## src/rtl/i2c_temp_pkg.sv

```systemverilog
// Shared types and constants for the LM75-style I2C temperature target.
// Pointer map, CONFIG bit positions and the FSM state encoding.
package i2c_temp_pkg;

  typedef enum logic [3:0] {
    IDLE,
    ADDR,
    ADDR_ACK,
    PTR,
    PTR_ACK,
    WR_DATA,
    WR_ACK,
    RD_DATA,
    RD_ACK,
    WAIT_STOP
  } state_t;

  localparam logic [1:0] PTR_TEMP   = 2'd0;
  localparam logic [1:0] PTR_CONFIG = 2'd1;
  localparam logic [1:0] PTR_THYST  = 2'd2;
  localparam logic [1:0] PTR_TOS    = 2'd3;

  localparam int CFG_SHDN = 0;
  localparam int CFG_POL  = 2;

  // Threshold registers only keep 0.5 C resolution.
  function automatic logic [15:0] thr_mask(input logic [15:0] v);
    return {v[15:7], 7'b0};
  endfunction

endpackage

```

## src/rtl/i2c_line_filter.sv

```systemverilog
// SCL/SDA synchronizer, glitch filter and bus-condition detection.
// A level change is accepted after FILT_LEN equal synchronized samples.
module i2c_line_filter #(
  parameter int FILT_LEN = 3
) (
  input  logic clk,
  input  logic rst,
  input  logic scl_raw,
  input  logic sda_raw,
  output logic scl,
  output logic sda,
  output logic scl_rise,
  output logic scl_fall,
  output logic start_det,
  output logic stop_det
);

  localparam int CW = $clog2(FILT_LEN + 1);

  // Index 0 is SCL, index 1 is SDA.
  logic [1:0] s1, s2, filt, prev;
  logic [1:0][CW-1:0] cnt;

  always_ff @(posedge clk or posedge rst) begin
    if (rst) begin
      s1   <= '1;
      s2   <= '1;
      filt <= '1;
      prev <= '1;
      cnt  <= '0;
    end else begin
      s1   <= {sda_raw, scl_raw};
      s2   <= s1;
      prev <= filt;
      for (int i = 0; i < 2; i++) begin
        if (s2[i] == filt[i]) begin
          cnt[i] <= '0;
        end else if (cnt[i] == CW'(FILT_LEN - 1)) begin
          filt[i] <= s2[i];
          cnt[i]  <= '0;
        end else begin
          cnt[i] <= cnt[i] + 1'b1;
        end
      end
    end
  end

  assign scl       = filt[0];
  assign sda       = filt[1];
  assign scl_rise  = filt[0] & ~prev[0];
  assign scl_fall  = ~filt[0] & prev[0];
  assign start_det = filt[0] & prev[0] & prev[1] & ~filt[1];
  assign stop_det  = filt[0] & prev[0] & ~prev[1] & filt[1];

endmodule

```

## src/rtl/i2c_temp_target.sv

```systemverilog
// LM75-style I2C temperature sensor target with comparator ALERT.
// Drives an open-drain SDA enable; registers TEMP, CONFIG, THYST, TOS.
module i2c_temp_target
  import i2c_temp_pkg::*;
#(
  parameter logic [6:0]  I2C_ADDR  = 7'h48,
  parameter int          FILT_LEN  = 3,
  parameter logic [15:0] TOS_RST   = 16'h5000,
  parameter logic [15:0] THYST_RST = 16'h4B00
) (
  input  logic       CLK,
  input  logic       RESET,
  input  logic       SCL_IN,
  input  logic       SDA_IN,
  output logic       SDA_OE,
  input  logic [8:0] TEMP_IN,
  input  logic       TEMP_VALID,
  output logic       ALERT,
  output logic       BUSY
);

  logic scl_f, sda_f, scl_rise, scl_fall, start_det, stop_det;

  i2c_line_filter #(.FILT_LEN(FILT_LEN)) u_filt (
    .clk      (CLK),
    .rst      (RESET),
    .scl_raw  (SCL_IN),
    .sda_raw  (SDA_IN),
    .scl      (scl_f),
    .sda      (sda_f),
    .scl_rise (scl_rise),
    .scl_fall (scl_fall),
    .start_det(start_det),
    .stop_det (stop_det)
  );

  state_t      state, state_d;
  logic [3:0]  bit_cnt, bit_cnt_d;
  logic [6:0]  rx, rx_d;
  logic [6:0]  tx, tx_d;
  logic        sda_oe, sda_oe_d;
  logic        busy, busy_d;
  logic        rw, rw_d;
  logic        nack, nack_d;
  logic [1:0]  ptr, ptr_d;
  logic [1:0]  byte_idx, byte_idx_d;
  logic [7:0]  wr_hold, wr_hold_d;
  logic [7:0]  lsb_hold, lsb_hold_d;
  logic [7:0]  cfg, cfg_d;
  logic [15:0] tos, tos_d;
  logic [15:0] thyst, thyst_d;
  logic [15:0] temp;
  logic [15:0] reg_val;
  logic [7:0]  byte_in, tx_byte;
  logic        ld_rd, alert_flag;

  // SDA may only change while SCL is low.
  logic drive_ok;
  assign drive_ok = scl_fall & ~scl_f;
  assign byte_in  = {rx, sda_f};

  always_comb begin
    case (ptr)
      PTR_TEMP:   reg_val = temp;
      PTR_CONFIG: reg_val = {cfg, 8'h00};
      PTR_THYST:  reg_val = thyst;
      default:    reg_val = tos;
    endcase
  end

  always_comb begin
    state_d    = state;
    bit_cnt_d  = bit_cnt;
    rx_d       = rx;
    tx_d       = tx;
    sda_oe_d   = sda_oe;
    busy_d     = busy;
    rw_d       = rw;
    nack_d     = nack;
    ptr_d      = ptr;
    byte_idx_d = byte_idx;
    wr_hold_d  = wr_hold;
    lsb_hold_d = lsb_hold;
    cfg_d      = cfg;
    tos_d      = tos;
    thyst_d    = thyst;
    ld_rd      = 1'b0;
    tx_byte    = '0;
    if (stop_det) begin
      state_d  = IDLE;
      sda_oe_d = 1'b0;
      busy_d   = 1'b0;
    end else if (start_det) begin
      state_d   = ADDR;
      bit_cnt_d = '0;
      sda_oe_d  = 1'b0;
      busy_d    = 1'b0;
    end else begin
      unique case (state)
        ADDR: if (scl_rise) begin
          rx_d      = byte_in[6:0];
          bit_cnt_d = bit_cnt + 4'd1;
          if (bit_cnt == 4'd7) begin
            bit_cnt_d = '0;
            if (byte_in[7:1] == I2C_ADDR) begin
              state_d = ADDR_ACK;
              rw_d    = byte_in[0];
              busy_d  = 1'b1;
            end else begin
              state_d = WAIT_STOP;
            end
          end
        end
        // bit_cnt 0: ACK not yet driven; 1: ACK slot in progress.
        ADDR_ACK, PTR_ACK, WR_ACK: if (drive_ok) begin
          if (bit_cnt == 4'd0) begin
            sda_oe_d  = 1'b1;
            bit_cnt_d = 4'd1;
          end else begin
            sda_oe_d  = 1'b0;
            bit_cnt_d = '0;
            if (state == ADDR_ACK && rw) begin
              state_d    = RD_DATA;
              byte_idx_d = '0;
              ld_rd      = 1'b1;
            end else if (state == ADDR_ACK) begin
              state_d = PTR;
            end else begin
              state_d = WR_DATA;
            end
          end
        end
        PTR: if (scl_rise) begin
          rx_d      = byte_in[6:0];
          bit_cnt_d = bit_cnt + 4'd1;
          if (bit_cnt == 4'd7) begin
            bit_cnt_d  = '0;
            ptr_d      = byte_in[1:0];
            byte_idx_d = '0;
            state_d    = PTR_ACK;
          end
        end
        WR_DATA: if (scl_rise) begin
          rx_d      = byte_in[6:0];
          bit_cnt_d = bit_cnt + 4'd1;
          if (bit_cnt == 4'd7) begin
            bit_cnt_d = '0;
            state_d   = WR_ACK;
            if (byte_idx != 2'd2) byte_idx_d = byte_idx + 2'd1;
            case (ptr)
              PTR_CONFIG: if (byte_idx == 2'd0) cfg_d = byte_in;
              PTR_THYST: begin
                if (byte_idx == 2'd0) wr_hold_d = byte_in;
                if (byte_idx == 2'd1) thyst_d = thr_mask({wr_hold, byte_in});
              end
              PTR_TOS: begin
                if (byte_idx == 2'd0) wr_hold_d = byte_in;
                if (byte_idx == 2'd1) tos_d = thr_mask({wr_hold, byte_in});
              end
              default: ;
            endcase
          end
        end
        RD_DATA: begin
          if (scl_rise) bit_cnt_d = bit_cnt + 4'd1;
          if (drive_ok) begin
            if (bit_cnt == 4'd8) begin
              state_d   = RD_ACK;
              sda_oe_d  = 1'b0;
              bit_cnt_d = '0;
            end else begin
              sda_oe_d = ~tx[6];
              tx_d     = {tx[5:0], 1'b0};
            end
          end
        end
        RD_ACK: begin
          if (scl_rise) begin
            nack_d    = sda_f;
            bit_cnt_d = 4'd1;
          end else if (drive_ok && bit_cnt == 4'd1) begin
            bit_cnt_d = '0;
            if (nack) begin
              state_d = WAIT_STOP;
            end else begin
              state_d    = RD_DATA;
              byte_idx_d = {1'b0, ~byte_idx[0]};
              ld_rd      = 1'b1;
            end
          end
        end
        default: ;
      endcase
      // The MSB load snapshots the LSB so both bytes are coherent.
      if (ld_rd) begin
        if (!byte_idx_d[0]) begin
          tx_byte    = reg_val[15:8];
          lsb_hold_d = reg_val[7:0];
        end else begin
          tx_byte = lsb_hold;
        end
        tx_d     = tx_byte[6:0];
        sda_oe_d = ~tx_byte[7];
      end
    end
  end

  always_ff @(posedge CLK or posedge RESET) begin
    if (RESET) begin
      state    <= IDLE;
      bit_cnt  <= '0;
      rx       <= '0;
      tx       <= '0;
      sda_oe   <= 1'b0;
      busy     <= 1'b0;
      rw       <= 1'b0;
      nack     <= 1'b0;
      ptr      <= PTR_TEMP;
      byte_idx <= '0;
      wr_hold  <= '0;
      lsb_hold <= '0;
      cfg      <= '0;
      tos      <= TOS_RST;
      thyst    <= THYST_RST;
    end else begin
      state    <= state_d;
      bit_cnt  <= bit_cnt_d;
      rx       <= rx_d;
      tx       <= tx_d;
      sda_oe   <= sda_oe_d;
      busy     <= busy_d;
      rw       <= rw_d;
      nack     <= nack_d;
      ptr      <= ptr_d;
      byte_idx <= byte_idx_d;
      wr_hold  <= wr_hold_d;
      lsb_hold <= lsb_hold_d;
      cfg      <= cfg_d;
      tos      <= tos_d;
      thyst    <= thyst_d;
    end
  end

  always_ff @(posedge CLK or posedge RESET) begin
    if (RESET) begin
      temp       <= '0;
      alert_flag <= 1'b0;
    end else begin
      if (TEMP_VALID && !cfg[CFG_SHDN]) temp <= {TEMP_IN, 7'b0};
      if ($signed(temp[15:7]) >= $signed(tos[15:7])) begin
        alert_flag <= 1'b1;
      end else if ($signed(temp[15:7]) < $signed(thyst[15:7])) begin
        alert_flag <= 1'b0;
      end
    end
  end

  assign SDA_OE = sda_oe;
  assign BUSY   = busy;
  assign ALERT  = ~(alert_flag ^ cfg[CFG_POL]);

endmodule

```

## config.mk

```make
export PLATFORM = asap7
export DESIGN_NAME = i2c_temp_target
export DESIGN_NICKNAME = d
export VERILOG_FILES = /design/src/rtl/i2c_temp_pkg.sv /design/src/rtl/i2c_line_filter.sv /design/src/rtl/i2c_temp_target.sv
export SDC_FILE = /design/constraint.sdc
export NUM_CORES = 1
export LEC_CHECK = 0
export BUFFER_PORTS_ARGS = -buffer_cell BUFx2_ASAP7_75t_R
export CAP_MARGIN = 10
export CORE_ASPECT_RATIO = 0.5
export CORE_MARGIN = 1.2
export CORE_UTILIZATION = 62
export CORNER = BC
export CTS_CLUSTER_DIAMETER = 20
export DETAILED_ROUTE_END_ITERATION = 8
export GPL_ROUTABILITY_DRIVEN = 0
export PLACE_DENSITY = 0.88
export SYNTH_ARGS = -nofsm -noshare
export SYNTH_HDL_FRONTEND = slang
export SYNTH_SLANG_ARGS = --single-unit
```

## constraint.sdc

```tcl
# times in ps, capacitances in fF
create_clock -name CLK -period 310 [get_ports CLK]
set_clock_uncertainty 20 [all_clocks]
set_input_delay 31 -clock CLK [delete_from_list [all_inputs] [get_ports CLK]]
set_output_delay 31 -clock CLK [all_outputs]
set_load 1 [all_outputs]
```

==> flow_summary_export.csv, run 1 <==
group,metric,value,unit
clock_network,ctsResizeCount,0,
place,hpwl,1020,µm
sta,setup_viol,0,
grt,grt_pass1_vias,4752,
power_and_ir_drop,p_clk_share,17.2,%
synth,yosysSeqAreaShare,44.7,%
finish,diodes,0,
finish,final-seq-area,33.0,µm²
synth,yosysUniqueCellTypes,49,
floorplan,rows,28,
power_and_ir_drop,powerDensity,16400,mW/mm²
sta,period_needed,280,ps
power_and_ir_drop,leakage,42.4,nW
floorplan,dieArea,180,µm²
clock_network,clock_sinks,87,
grt,overflow,0,
detailed_routing,drc,0,
finish,multiInputGateArea,36.1,µm²
sta,tightest_slew,123,ps
critical_path,timing.reg2reg.setup_slack,30,ps
synth,async_flop_share,100,%
run,maxCapViolCount,0,
power_and_ir_drop,seqPwrFrac,39.9,%
grt,grt_max_degree,33,
detailed_routing,firstDrtPassIters,4,
finish,areaGrowthSynthToFinish,12.9,%
clock_network,clkTransAtPathRegs,20,ps
power_and_ir_drop,p_int,0.796,mW
sta,rsz0062_at_grt,"no",
critical_path,critical_path_class,"reg -> reg",
critical_path,cp.required,327,ps
synth,yosysWarnings,1,
place,port_buffers,16,
critical_path,r2r-end,"state[2]",
power_and_ir_drop,swShare,42.0,%
finish,nFillCells,554,
grt,grt_pass1_wl,2320,µm
floorplan,die_w,17.8,µm
sta,period_share,90.3,%
critical_path,worstPathMaxFanout,12,
detailed_routing,vias,5314,
critical_path,worst_r2r_startpoint,"state[0]",
synth,yosysTopAreaCellShare,44.7,%
clock_network,clock_path_buffers,2,
synth,synth_area_leader_cell,"DFFASRHQNx1",
clock_network,clk_latency,48,ps
floorplan,ioPinCount,17,
detailed_routing,totalWireLength,1400,µm
clock_network,cts_buffers,9,
finish,fin_nets,665,
synth,synthTopCellsByCount,"DFFASRHQNx1 (87), NAND2x1 (54), INVx1 (51), OA21x2 (49), AO21x1 (36)",
detailed_routing,drtIter0Drc,176,
clock_network,cts_tree,"built",
floorplan,die_h,10.1,µm
sta,slew_headroom,61.7,%
clock_network,post-cts-setup-buffers,0,
grt,grt_use_total,9.88,%
synth,netlist_area,73.8,µm²
synth,synthCells,516,
critical_path,critical_path_arrival,297,ps
finish,layout-drive-gt1-share,31.6,%
detailed_routing,ant_nets,0,
power_and_ir_drop,p_comb_share,42.9,%
sta,max_freq,3.57,GHz
synth,synth.most_common_cell,"DFFASRHQNx1",
clock_network,cts_root_buf,"BUFx4",
critical_path,end_kind,"register",
power_and_ir_drop,vdd_drop_max,5.51,mV
detailed_routing,wl_per_cell,1.97,µm
place,place_inst,659,
clock_network,cts-hold-fix-buffers,37,
synth,ys_ff_latch,87,
finish,stdcell_count,711,
hold_path,hold_path.class,"in -> async",
sta,fin_setup_tns,0,ps
floorplan,initial_core_util,63.5,%
clock_network,h-tree-depth,3,
power_and_ir_drop,switchingPower,0.576,mW
synth,synth.avg_cell_area,0.143,µm²
synth,synth_area_leaders,"DFFASRHQNx1 (45%), OA21x2 (6.8%), NAND2x1 (6.4%), AOI21x1 (4.6%), AO21x1 (4.3%)",
sta,hold_violations,0,
sta,maxSlewViolCount,0,
outcome,status,"completed",
detailed_routing,avgViaCountPerCell,7.47,
critical_path,r2r_cells,6,
critical_path,startpoint_type,"register",
floorplan,core_area,116,µm²
synth,synthFlopType,"DFFASRHQNx1",
-- per-stage QoR --
step | setup WS (ps) | area (µm²) | hold WS (ps) | power [mW] | util (%)
2_1_floorplan | 16.0 | 77.6 | 1.03 | 1.09 | -
3_3_place_gp | 39.6 | 79.2 | 11.3 | 1.12 | 68.1
3_5_place_dp | 36.4 | 79.2 | 12.2 | 1.12 | 68.1
4_1_cts | 34.6 | 83.4 | 5.41 | 1.37 | 71.7
5_1_grt | 24.5 | 83.4 | 4.68 | 1.42 | 71.7
6_report | 29.9 | 83.4 | 3.43 | 1.37 | 71.7
-- area by class of cell --
| type | count | area share, % |
|---|---|---|
| multi-input cells | 349 | 43.3 |
| flip-flops and latches | 87 | 39.6 |
| repair buffers | 62 | 5.72 |
| tie cells | 87 | 4.56 |
| inverters | 55 | 3.13 |
| well taps | 56 | 1.96 |
| clock buffers | 12 | 1.49 |
| clock inverters | 3 | 0.280 |
-- layout by cell type (no fill, tap or decap), types with 6 or more instances in the layout --
cell type / n
NAND2x1: 54
BUFx3: 7
AOI21x1: 29
AO22x1: 7
OA21x2: 49
NOR2x1: 19
INVx1: 50
AND2x2: 26
BUFx2: 55
AO21x1: 36
OR3x1: 16
DFFASRHQNx1: 87
BUFx4: 9
TIEHIx1: 87
MAJx2: 6
AND3x1: 26
AND4x1: 10
OA211x2: 16
-- how the worst max path moves through the flow --
| stage | startpoint | endpoint | slack [ps] | cells after the start |
|---|---|---|---|---|
| 6_report | state[0] | state[2] | 30 | 6 |
| 5_1_grt | state[0] | state[3] | 24 | 6 |
| 4_1_cts | state[0] | state[2] | 35 | 6 |
| 3_5_place_dp | state[0] | state[2] | 36 | 6 |
| 3_3_place_gp | state[0] | state[2] | 40 | 6 |
| 2_1_floorplan | RESET | thyst[11] | 16 | 1 |
-- registers in the layout, indices dropped and copies added (netlist names), 4 cells and up --
register    cells
tx              7
wr_hold         8
u_filt.cnt      4
thyst           9
state           4
bit_cnt         4
cfg             8
temp            9
rx              7
tos             9
-- worst max-delay path: stages, from the launching register on --
cell and delay, ps:
DFFASRHQNx1 71, INVx1 26, OA211x2 47, AO222x2 35, OR3x1 31, NAND2x1 19
AO21x1 15
-- layer usage --
metal | track usage, % | part of all wire (%) | vias to the layer above | wire (µm)
M6 | 0 | 0 | 0 | 0
M2 | 23.9 | 37 | 2914 | 520
M1 | - | - | 1974 | -
M3 | 20.2 | 50 | 403 | 701
M7 | 0 | 0 | - | 0
M5 | 1.27 | 0.86 | 0 | 12
M4 | 2.53 | 12 | 23 | 166
-- cell families (layout without fill, tap and decap cells) --
group                    Yosys count  count (layout)  synth area share [%]
buffers and inverters             79             132                  6.36
flip-flops                        87              87                  44.7
AND/OR/NAND/NOR                  178             178                  22.7
XOR/XNOR                           6               6                  1.30
AO/OA/AOI/OAI                    159             159                  23.8
other                              1              87                0.0592
adder cells (fa/ha/maj)            6               6                  1.07
-- power by group through the flow --
stage | Sequential, mW | Combinational (mW) | Clock, mW
floorplan | 0.502 | 0.588 | 0
global placement | 0.553 | 0.563 | 0
detailed placement | 0.555 | 0.569 | 0
CTS | 0.546 | 0.583 | 0.238
global route | 0.555 | 0.614 | 0.250
finish | 0.547 | 0.588 | 0.236
No activity file was read; power rests on OpenSTA's default activity.
==> inputs of run 2 (changes only) <==
--- a/config.mk
+++ b/config.mk
@@ -8,7 +8,6 @@
 export BUFFER_PORTS_ARGS = -buffer_cell BUFx2_ASAP7_75t_R
 export CAP_MARGIN = 10
 export CORE_ASPECT_RATIO = 0.5
-export CORE_MARGIN = 1.2
 export CORE_UTILIZATION = 62
 export CORNER = BC
 export CTS_CLUSTER_DIAMETER = 20
@@ -17,4 +16,6 @@
 export PLACE_DENSITY = 0.88
 export SYNTH_ARGS = -nofsm -noshare
 export SYNTH_HDL_FRONTEND = slang
+export SYNTH_HIERARCHICAL = 1
+export SYNTH_MINIMUM_KEEP_SIZE = 0
 export SYNTH_SLANG_ARGS = --single-unit
==> flow_summary_export.csv, run 2 <==
group,metric,value,unit
finish,diodes,0,
power_and_ir_drop,powerDensity,17900,mW/mm²
critical_path,end_kind,"register",
finish,reg_top3,"temp: 9 flops, thyst: 9 flops, tos: 9 flops",
critical_path,cp.required,324,ps
sta,setup_viol,0,
detailed_routing,ant_nets,0,
critical_path,crit_family,"simple AND/OR/NAND/NOR gates",
clock_network,clock_path_buffers,2,
synth,synthTopCellsByCount,"DFFASRHQNx1 (87), NAND2x1 (57), INVx1 (56), OA21x2 (51), AOI21x1 (41)",
finish,layout-drive-gt1-share,32.3,%
sta,hold_slack,0.968,ps
synth,synthAdderAreaFrac,1.39,%
synth,synth_compound_gate_area_share,24.4,%
synth,synth_comb_area_leader,"compound AO/OA/AOI/OAI gates",
detailed_routing,wl_per_cell,2.03,µm
finish,stdcell_count,737,
grt,grt_use_total,10.8,%
power_and_ir_drop,leakage,44.4,nW
finish,nFillCells,566,
detailed_routing,wl_m4,192,µm
synth,yosysWarnings,33,
synth,yosysTopAreaCellShare,43.7,%
power_and_ir_drop,p_total,1.54,mW
floorplan,dieArea,173,µm²
clock_network,cts_root_buf,"BUFx4",
critical_path,cp_slowest_stage_delay,45,ps
synth,synth_area_leader_cell,"DFFASRHQNx1",
sta,rsz0062_at_grt,"no",
sta,max_freq,3.49,GHz
clock_network,clkTransAtPathRegs,20,ps
detailed_routing,routedLengthm2,515,µm
sta,fin_ws,23.4,ps
floorplan,ioPinCount,17,
detailed_routing,drtIter0Drc,170,
finish,layout_common_cells,"DFFASRHQNx1 (87), TIEHIx1 (87), NAND2x1 (57)",
detailed_routing,avgViaCountPerCell,7.63,
synth,yosysSeqAreaShare,43.7,%
synth,ys_ff_latch,87,
grt,grt_pass1_wl,2410,µm
grt,grt_pass1_vias,4902,
sta,maxSlewViolCount,0,
detailed_routing,drc,0,
place,dpl_worst_slack,34.2,ps
clock_network,cts_tree,"built",
synth,synth.avg_cell_area,0.139,µm²
critical_path,startpoint_type,"register",
critical_path,worstPathMaxFanout,11,
finish,final_util,73.1,%
clock_network,clock_sinks,87,
finish,areaGrowthSynthToFinish,13.7,%
clock_network,ctsResizeCount,0,
synth,async_flop_share,100,%
finish,design_area,85.9,µm²
synth,synth_simple_gate_area_share,22.8,%
place,postPlaceCellArea,81.0,µm²
place,hpwl,1060,µm
sta,fin_setup_tns,0,ps
sta,period_share,92.4,%
clock_network,cts_buffers,9,
floorplan,rows,28,
critical_path,timing.reg2reg.setup_slack,23,ps
sta,tightest_slew,132,ps
outcome,status,"completed",
critical_path,path_cells,"BUFx3 > NOR2x1 > AND3x1 > NOR2x1 > BUFx3 > AND4x1 > NAND2x1 > AND2x2 > AOI21x1",
critical_path,crit_buf_inv,2,
floorplan,die_w,17.6,µm
synth,yosys.area_share.xor_xnor,1.10,%
synth,synthFlopType,"DFFASRHQNx1",
floorplan,die_h,9.81,µm
critical_path,critical_path_class,"reg -> reg",
run,maxCapViolCount,0,
clock_network,h-tree-depth,3,
sta,hold_violations,0,
hold_path,hold_path.class,"in -> async",
power_and_ir_drop,vdd_drop_max,6.19,mV
synth,synth_area_leaders,"DFFASRHQNx1 (44%), OA21x2 (6.9%), NAND2x1 (6.6%), AOI21x1 (6.3%), AO21x1 (3.8%)",
detailed_routing,vias,5626,
detailed_routing,firstDrtPassIters,4,
place,port_buffers,16,
floorplan,initial_core_util,64.2,%
finish,fin_nets,690,
synth,synth.most_common_cell,"DFFASRHQNx1",
floorplan,core_area,118,µm²
sta,period_needed,287,ps
critical_path,slowest_stage,"DFFASRHQNx1",
clock_network,clk_latency,50,ps
detailed_routing,totalWireLength,1500,µm
grt,grt_max_degree,36,
synth,netlist_area,75.5,µm²
synth,synthCells,542,
detailed_routing,routed-wl-m3,766,µm
sta,slew_headroom,58.8,%
synth,yosysUniqueCellTypes,41,
place,place_inst,684,
grt,overflow,0,
critical_path,critical_path_arrival,301,ps
[run 2: cell count changes after synthesis, moves of 4 or more]
cell     before  now
INVx1        51   56
OR5x1         1    7
NOR2x1       19   23
OR3x1        16    8
OR2x2         5   11
BUFx2        16   27
AND3x1       26   21
AOI21x1      29   41
[run 2: power by group]
group,internal (mW),switching (mW)
Combinational,0.322,0.372
Clock,0.168,0.149
Sequential,0.418,0.108
[run 2: metal layers]
metal  up-vias  share of wire, %  global-route usage [%]
M5           0               1.4                    1.96
M6           0                 0                       0
M1        2047                 -                       -
M7           -                 0                       0
M3         466                51                    21.8
M2        3092                34                    25.9
M4          21                13                    2.92
[run 2: cells by family (layout without fill, tap and decap cells)]
logic type	after synthesis	count (layout)
buffers and inverters	88	142
xor gates and xnor gates	5	5
AOI/OAI and AO/OA	168	168
other	2	87
adders and majority gates	8	8
and+or+nand+nor	184	184
DFF	87	87
[run 2: worst reg2reg max path, stage delays in order, from the launching register on]
cell         delay, ps
DFFASRHQNx1         45
BUFx3               18
NOR2x1               9
AND3x1              22
NOR2x1              26
BUFx3               28
AND4x1              36
NAND2x1             31
AND2x2              27
AOI21x1             10
[run 2: worst paths after layout]
path	start	endpoint	cells after the start
max	u_filt/filt[0]	wr_hold[2]	9
min	RESET	rx[4]	3
max reg2reg	u_filt/filt[0]	wr_hold[2]	9
min reg2reg	u_filt/s1[1]	u_filt/s2[1]	1
max in group asynchronous	RESET	thyst[10]	4
min in group CLK	SDA_IN	u_filt/s1[1]	5
[run 2: layout make-up]
class	count	area [µm²]	share of cell area, %
multi-input combinational	365	37.5	43.7
sequential	87	33.0	38.4
inverter	57	2.52	2.94
timing repair buffer	69	5.26	6.13
clock buffer	14	1.97	2.29
clock inverter	2	0.190	0.221
tie	87	3.81	4.43
tap	56	1.63	1.90
[run 2: what timing repair did]
action,CTS,global route
hold endpoints to repair,45,0
setup buffers,0,0
hold buffers,37,0
==> inputs of run 3 (changes only) <==
--- a/config.mk
+++ b/config.mk
@@ -7,15 +7,15 @@
 export LEC_CHECK = 0
 export BUFFER_PORTS_ARGS = -buffer_cell BUFx2_ASAP7_75t_R
 export CAP_MARGIN = 10
+export CELL_PAD_IN_SITES_DETAIL_PLACEMENT = 2
+export CELL_PAD_IN_SITES_GLOBAL_PLACEMENT = 2
 export CORE_ASPECT_RATIO = 0.5
-export CORE_UTILIZATION = 62
+export CORE_UTILIZATION = 43
 export CORNER = BC
 export CTS_CLUSTER_DIAMETER = 20
 export DETAILED_ROUTE_END_ITERATION = 8
 export GPL_ROUTABILITY_DRIVEN = 0
-export PLACE_DENSITY = 0.88
+export PLACE_DENSITY_LB_ADDON = 0.1
 export SYNTH_ARGS = -nofsm -noshare
 export SYNTH_HDL_FRONTEND = slang
-export SYNTH_HIERARCHICAL = 1
-export SYNTH_MINIMUM_KEEP_SIZE = 0
 export SYNTH_SLANG_ARGS = --single-unit
==> flow_summary_export.csv, run 3 (synthesis gave the netlist of run 1 again) <==
group,metric,value,unit
outcome,status,"completed",
place,postPlaceCellArea,79.5,µm²
detailed_routing,drtIter0Drc,156,
sta,max_freq,3.57,GHz
detailed_routing,wl_per_cell,2.37,µm
floorplan,core_area,170,µm²
power_and_ir_drop,p_int,0.787,mW
sta,tightest_slew,118,ps
clock_network,h-tree-depth,3,
power_and_ir_drop,swShare,43.4,%
clock_network,clock_sinks,87,
finish,areaGrowthSynthToFinish,13.4,%
detailed_routing,avgViaCountPerCell,7.32,
hold_path,hold_path.class,"in -> async",
critical_path,cp.required,327,ps
floorplan,initial_core_util,43.6,%
power_and_ir_drop,powerDensity,16600,mW/mm²
critical_path,critical_path_class,"reg -> reg",
grt,overflow,0,
place,hpwl,1210,µm
critical_path,worstPathMaxFanout,12,
power_and_ir_drop,p_total,1.39,mW
power_and_ir_drop,p_comb_share,43.6,%
finish,layout_common_cells,"DFFASRHQNx1 (87), TIEHIx1 (87), BUFx2 (55)",
floorplan,dieArea,231,µm²
power_and_ir_drop,vdd_drop_max,3.48,mV
floorplan,rows,34,
clock_network,cts_root_buf,"BUFx4",
detailed_routing,routedLengthm2,718,µm
power_and_ir_drop,leakage,42.4,nW
grt,grt_max_degree,34,
clock_network,post-cts-setup-buffers,0,
place,port_buffers,16,
finish,reg_top3,"temp: 9 flops, thyst: 9 flops, tos: 9 flops",
run,maxCapViolCount,0,
detailed_routing,ant_nets,0,
detailed_routing,firstDrtPassIters,3,
clock_network,cts-hold-fix-buffers,37,
critical_path,end_kind,"register",
critical_path,slowest_stage,"DFFASRHQNx1",
floorplan,ioPinCount,17,
sta,fin_setup_tns,0,ps
clock_network,cts_tree,"built",
finish,design_area,83.7,µm²
floorplan,die_w,20.5,µm
sta,hold_violations,0,
clock_network,ctsResizeCount,0,
sta,period_share,90.3,%
sta,rsz0062_at_grt,"no",
sta,setup_viol,0,
grt,grt_pass1_wl,2720,µm
sta,slew_headroom,63.1,%
detailed_routing,drc,0,
finish,fin_nets,664,
critical_path,critPathLaunch,"state[0]",
grt,grt_pass1_vias,5118,
clock_network,clock_path_buffers,2,
detailed_routing,totalWireLength,1710,µm
finish,diodes,0,
detailed_routing,routed-wl-m3,873,µm
power_and_ir_drop,switchingPower,0.603,mW
critical_path,startpoint_type,"register",
power_and_ir_drop,p_clk_share,17.5,%
detailed_routing,wl_m4,105,µm
sta,period_needed,280,ps
critical_path,worst_r2r_startpoint,"state[0]",
clock_network,cts_buffers,9,
finish,nFillCells,1126,
power_and_ir_drop,seqPwrFrac,38.9,%
critical_path,critical_path_arrival,297,ps
critical_path,path_cells,"INVx1 > OA211x2 > AO222x2 > OR3x1 > NAND2x1 > AO21x1",
clock_network,clk_latency,50,ps
grt,grt_use_total,9.34,%
sta,maxSlewViolCount,0,
detailed_routing,vias,5294,
clock_network,clkTransAtPathRegs,20,ps
finish,layout-drive-gt1-share,31.6,%
floorplan,die_h,11.3,µm
critical_path,cp_slowest_stage_delay,72,ps
[run 3: final cells by class]
| type | instances | area [µm²] | area share [%] |
|---|---|---|---|
| timing repair buffer | 61 | 4.74 | 5.66 |
| clock inverter | 5 | 0.408 | 0.488 |
| tap | 68 | 1.98 | 2.37 |
| multi-input combinational | 349 | 36.1 | 43.1 |
| sequential | 87 | 33.0 | 39.4 |
| clock buffer | 11 | 1.06 | 1.27 |
| inverter | 55 | 2.61 | 3.12 |
| tie | 87 | 3.81 | 4.55 |
[run 3: final timing paths]
check                                    end  slack, ps  cells past startpoint
worst max-delay path                state[2]         30                      6
worst min-delay path              bit_cnt[3]          1                      4
worst max register to register      state[2]         30                      6
worst min register to register  u_filt.s2[1]         12                      1
max in group asynchronous           thyst[9]        182                      5
min in group CLK                u_filt.s1[1]          7                      5
[run 3: per-stage QoR]
stage	worst slack, ps	hold WS [ps]	instances	utilization [%]
global route	22.1	3.19	723	49.4
detailed placement	33.5	12.0	670	46.9
floorplan	16.0	1.03	602	-
global placement	35.4	11.4	670	46.9
finish	30.1	1.20	723	49.4
CTS	30.4	2.25	723	49.4
[run 3: critical path, delay by kind of cell, from the launching register on]
kind	cells	cell delay (ps)
flip-flops	1	72
AO/OA/AOI/OAI	3	98
buffers and inverters	1	26
AND/OR/NAND/NOR	2	50
[run 3: layer usage]
| layer | part of all wire [%] | track usage (%) | vias to the layer above |
|---|---|---|---|
| M1 | - | - | 1973 |
| M2 | 42 | 22.0 | 3120 |
| M3 | 51 | 19.7 | 189 |
| M4 | 6.1 | 2.44 | 12 |
| M5 | 0.70 | 1.14 | 0 |
| M6 | 0 | 0 | 0 |
| M7 | 0 | 0 | - |
[run 3: power by group through the flow]
stage / clock network, mW / logic [mW] / registers (mW)
after floorplan: 0 / 0.588 / 0.502
after global placement: 0 / 0.587 / 0.549
after detailed placement: 0 / 0.591 / 0.551
after CTS: 0.245 / 0.606 / 0.542
after global routing: 0.257 / 0.636 / 0.549
final: 0.243 / 0.607 / 0.540
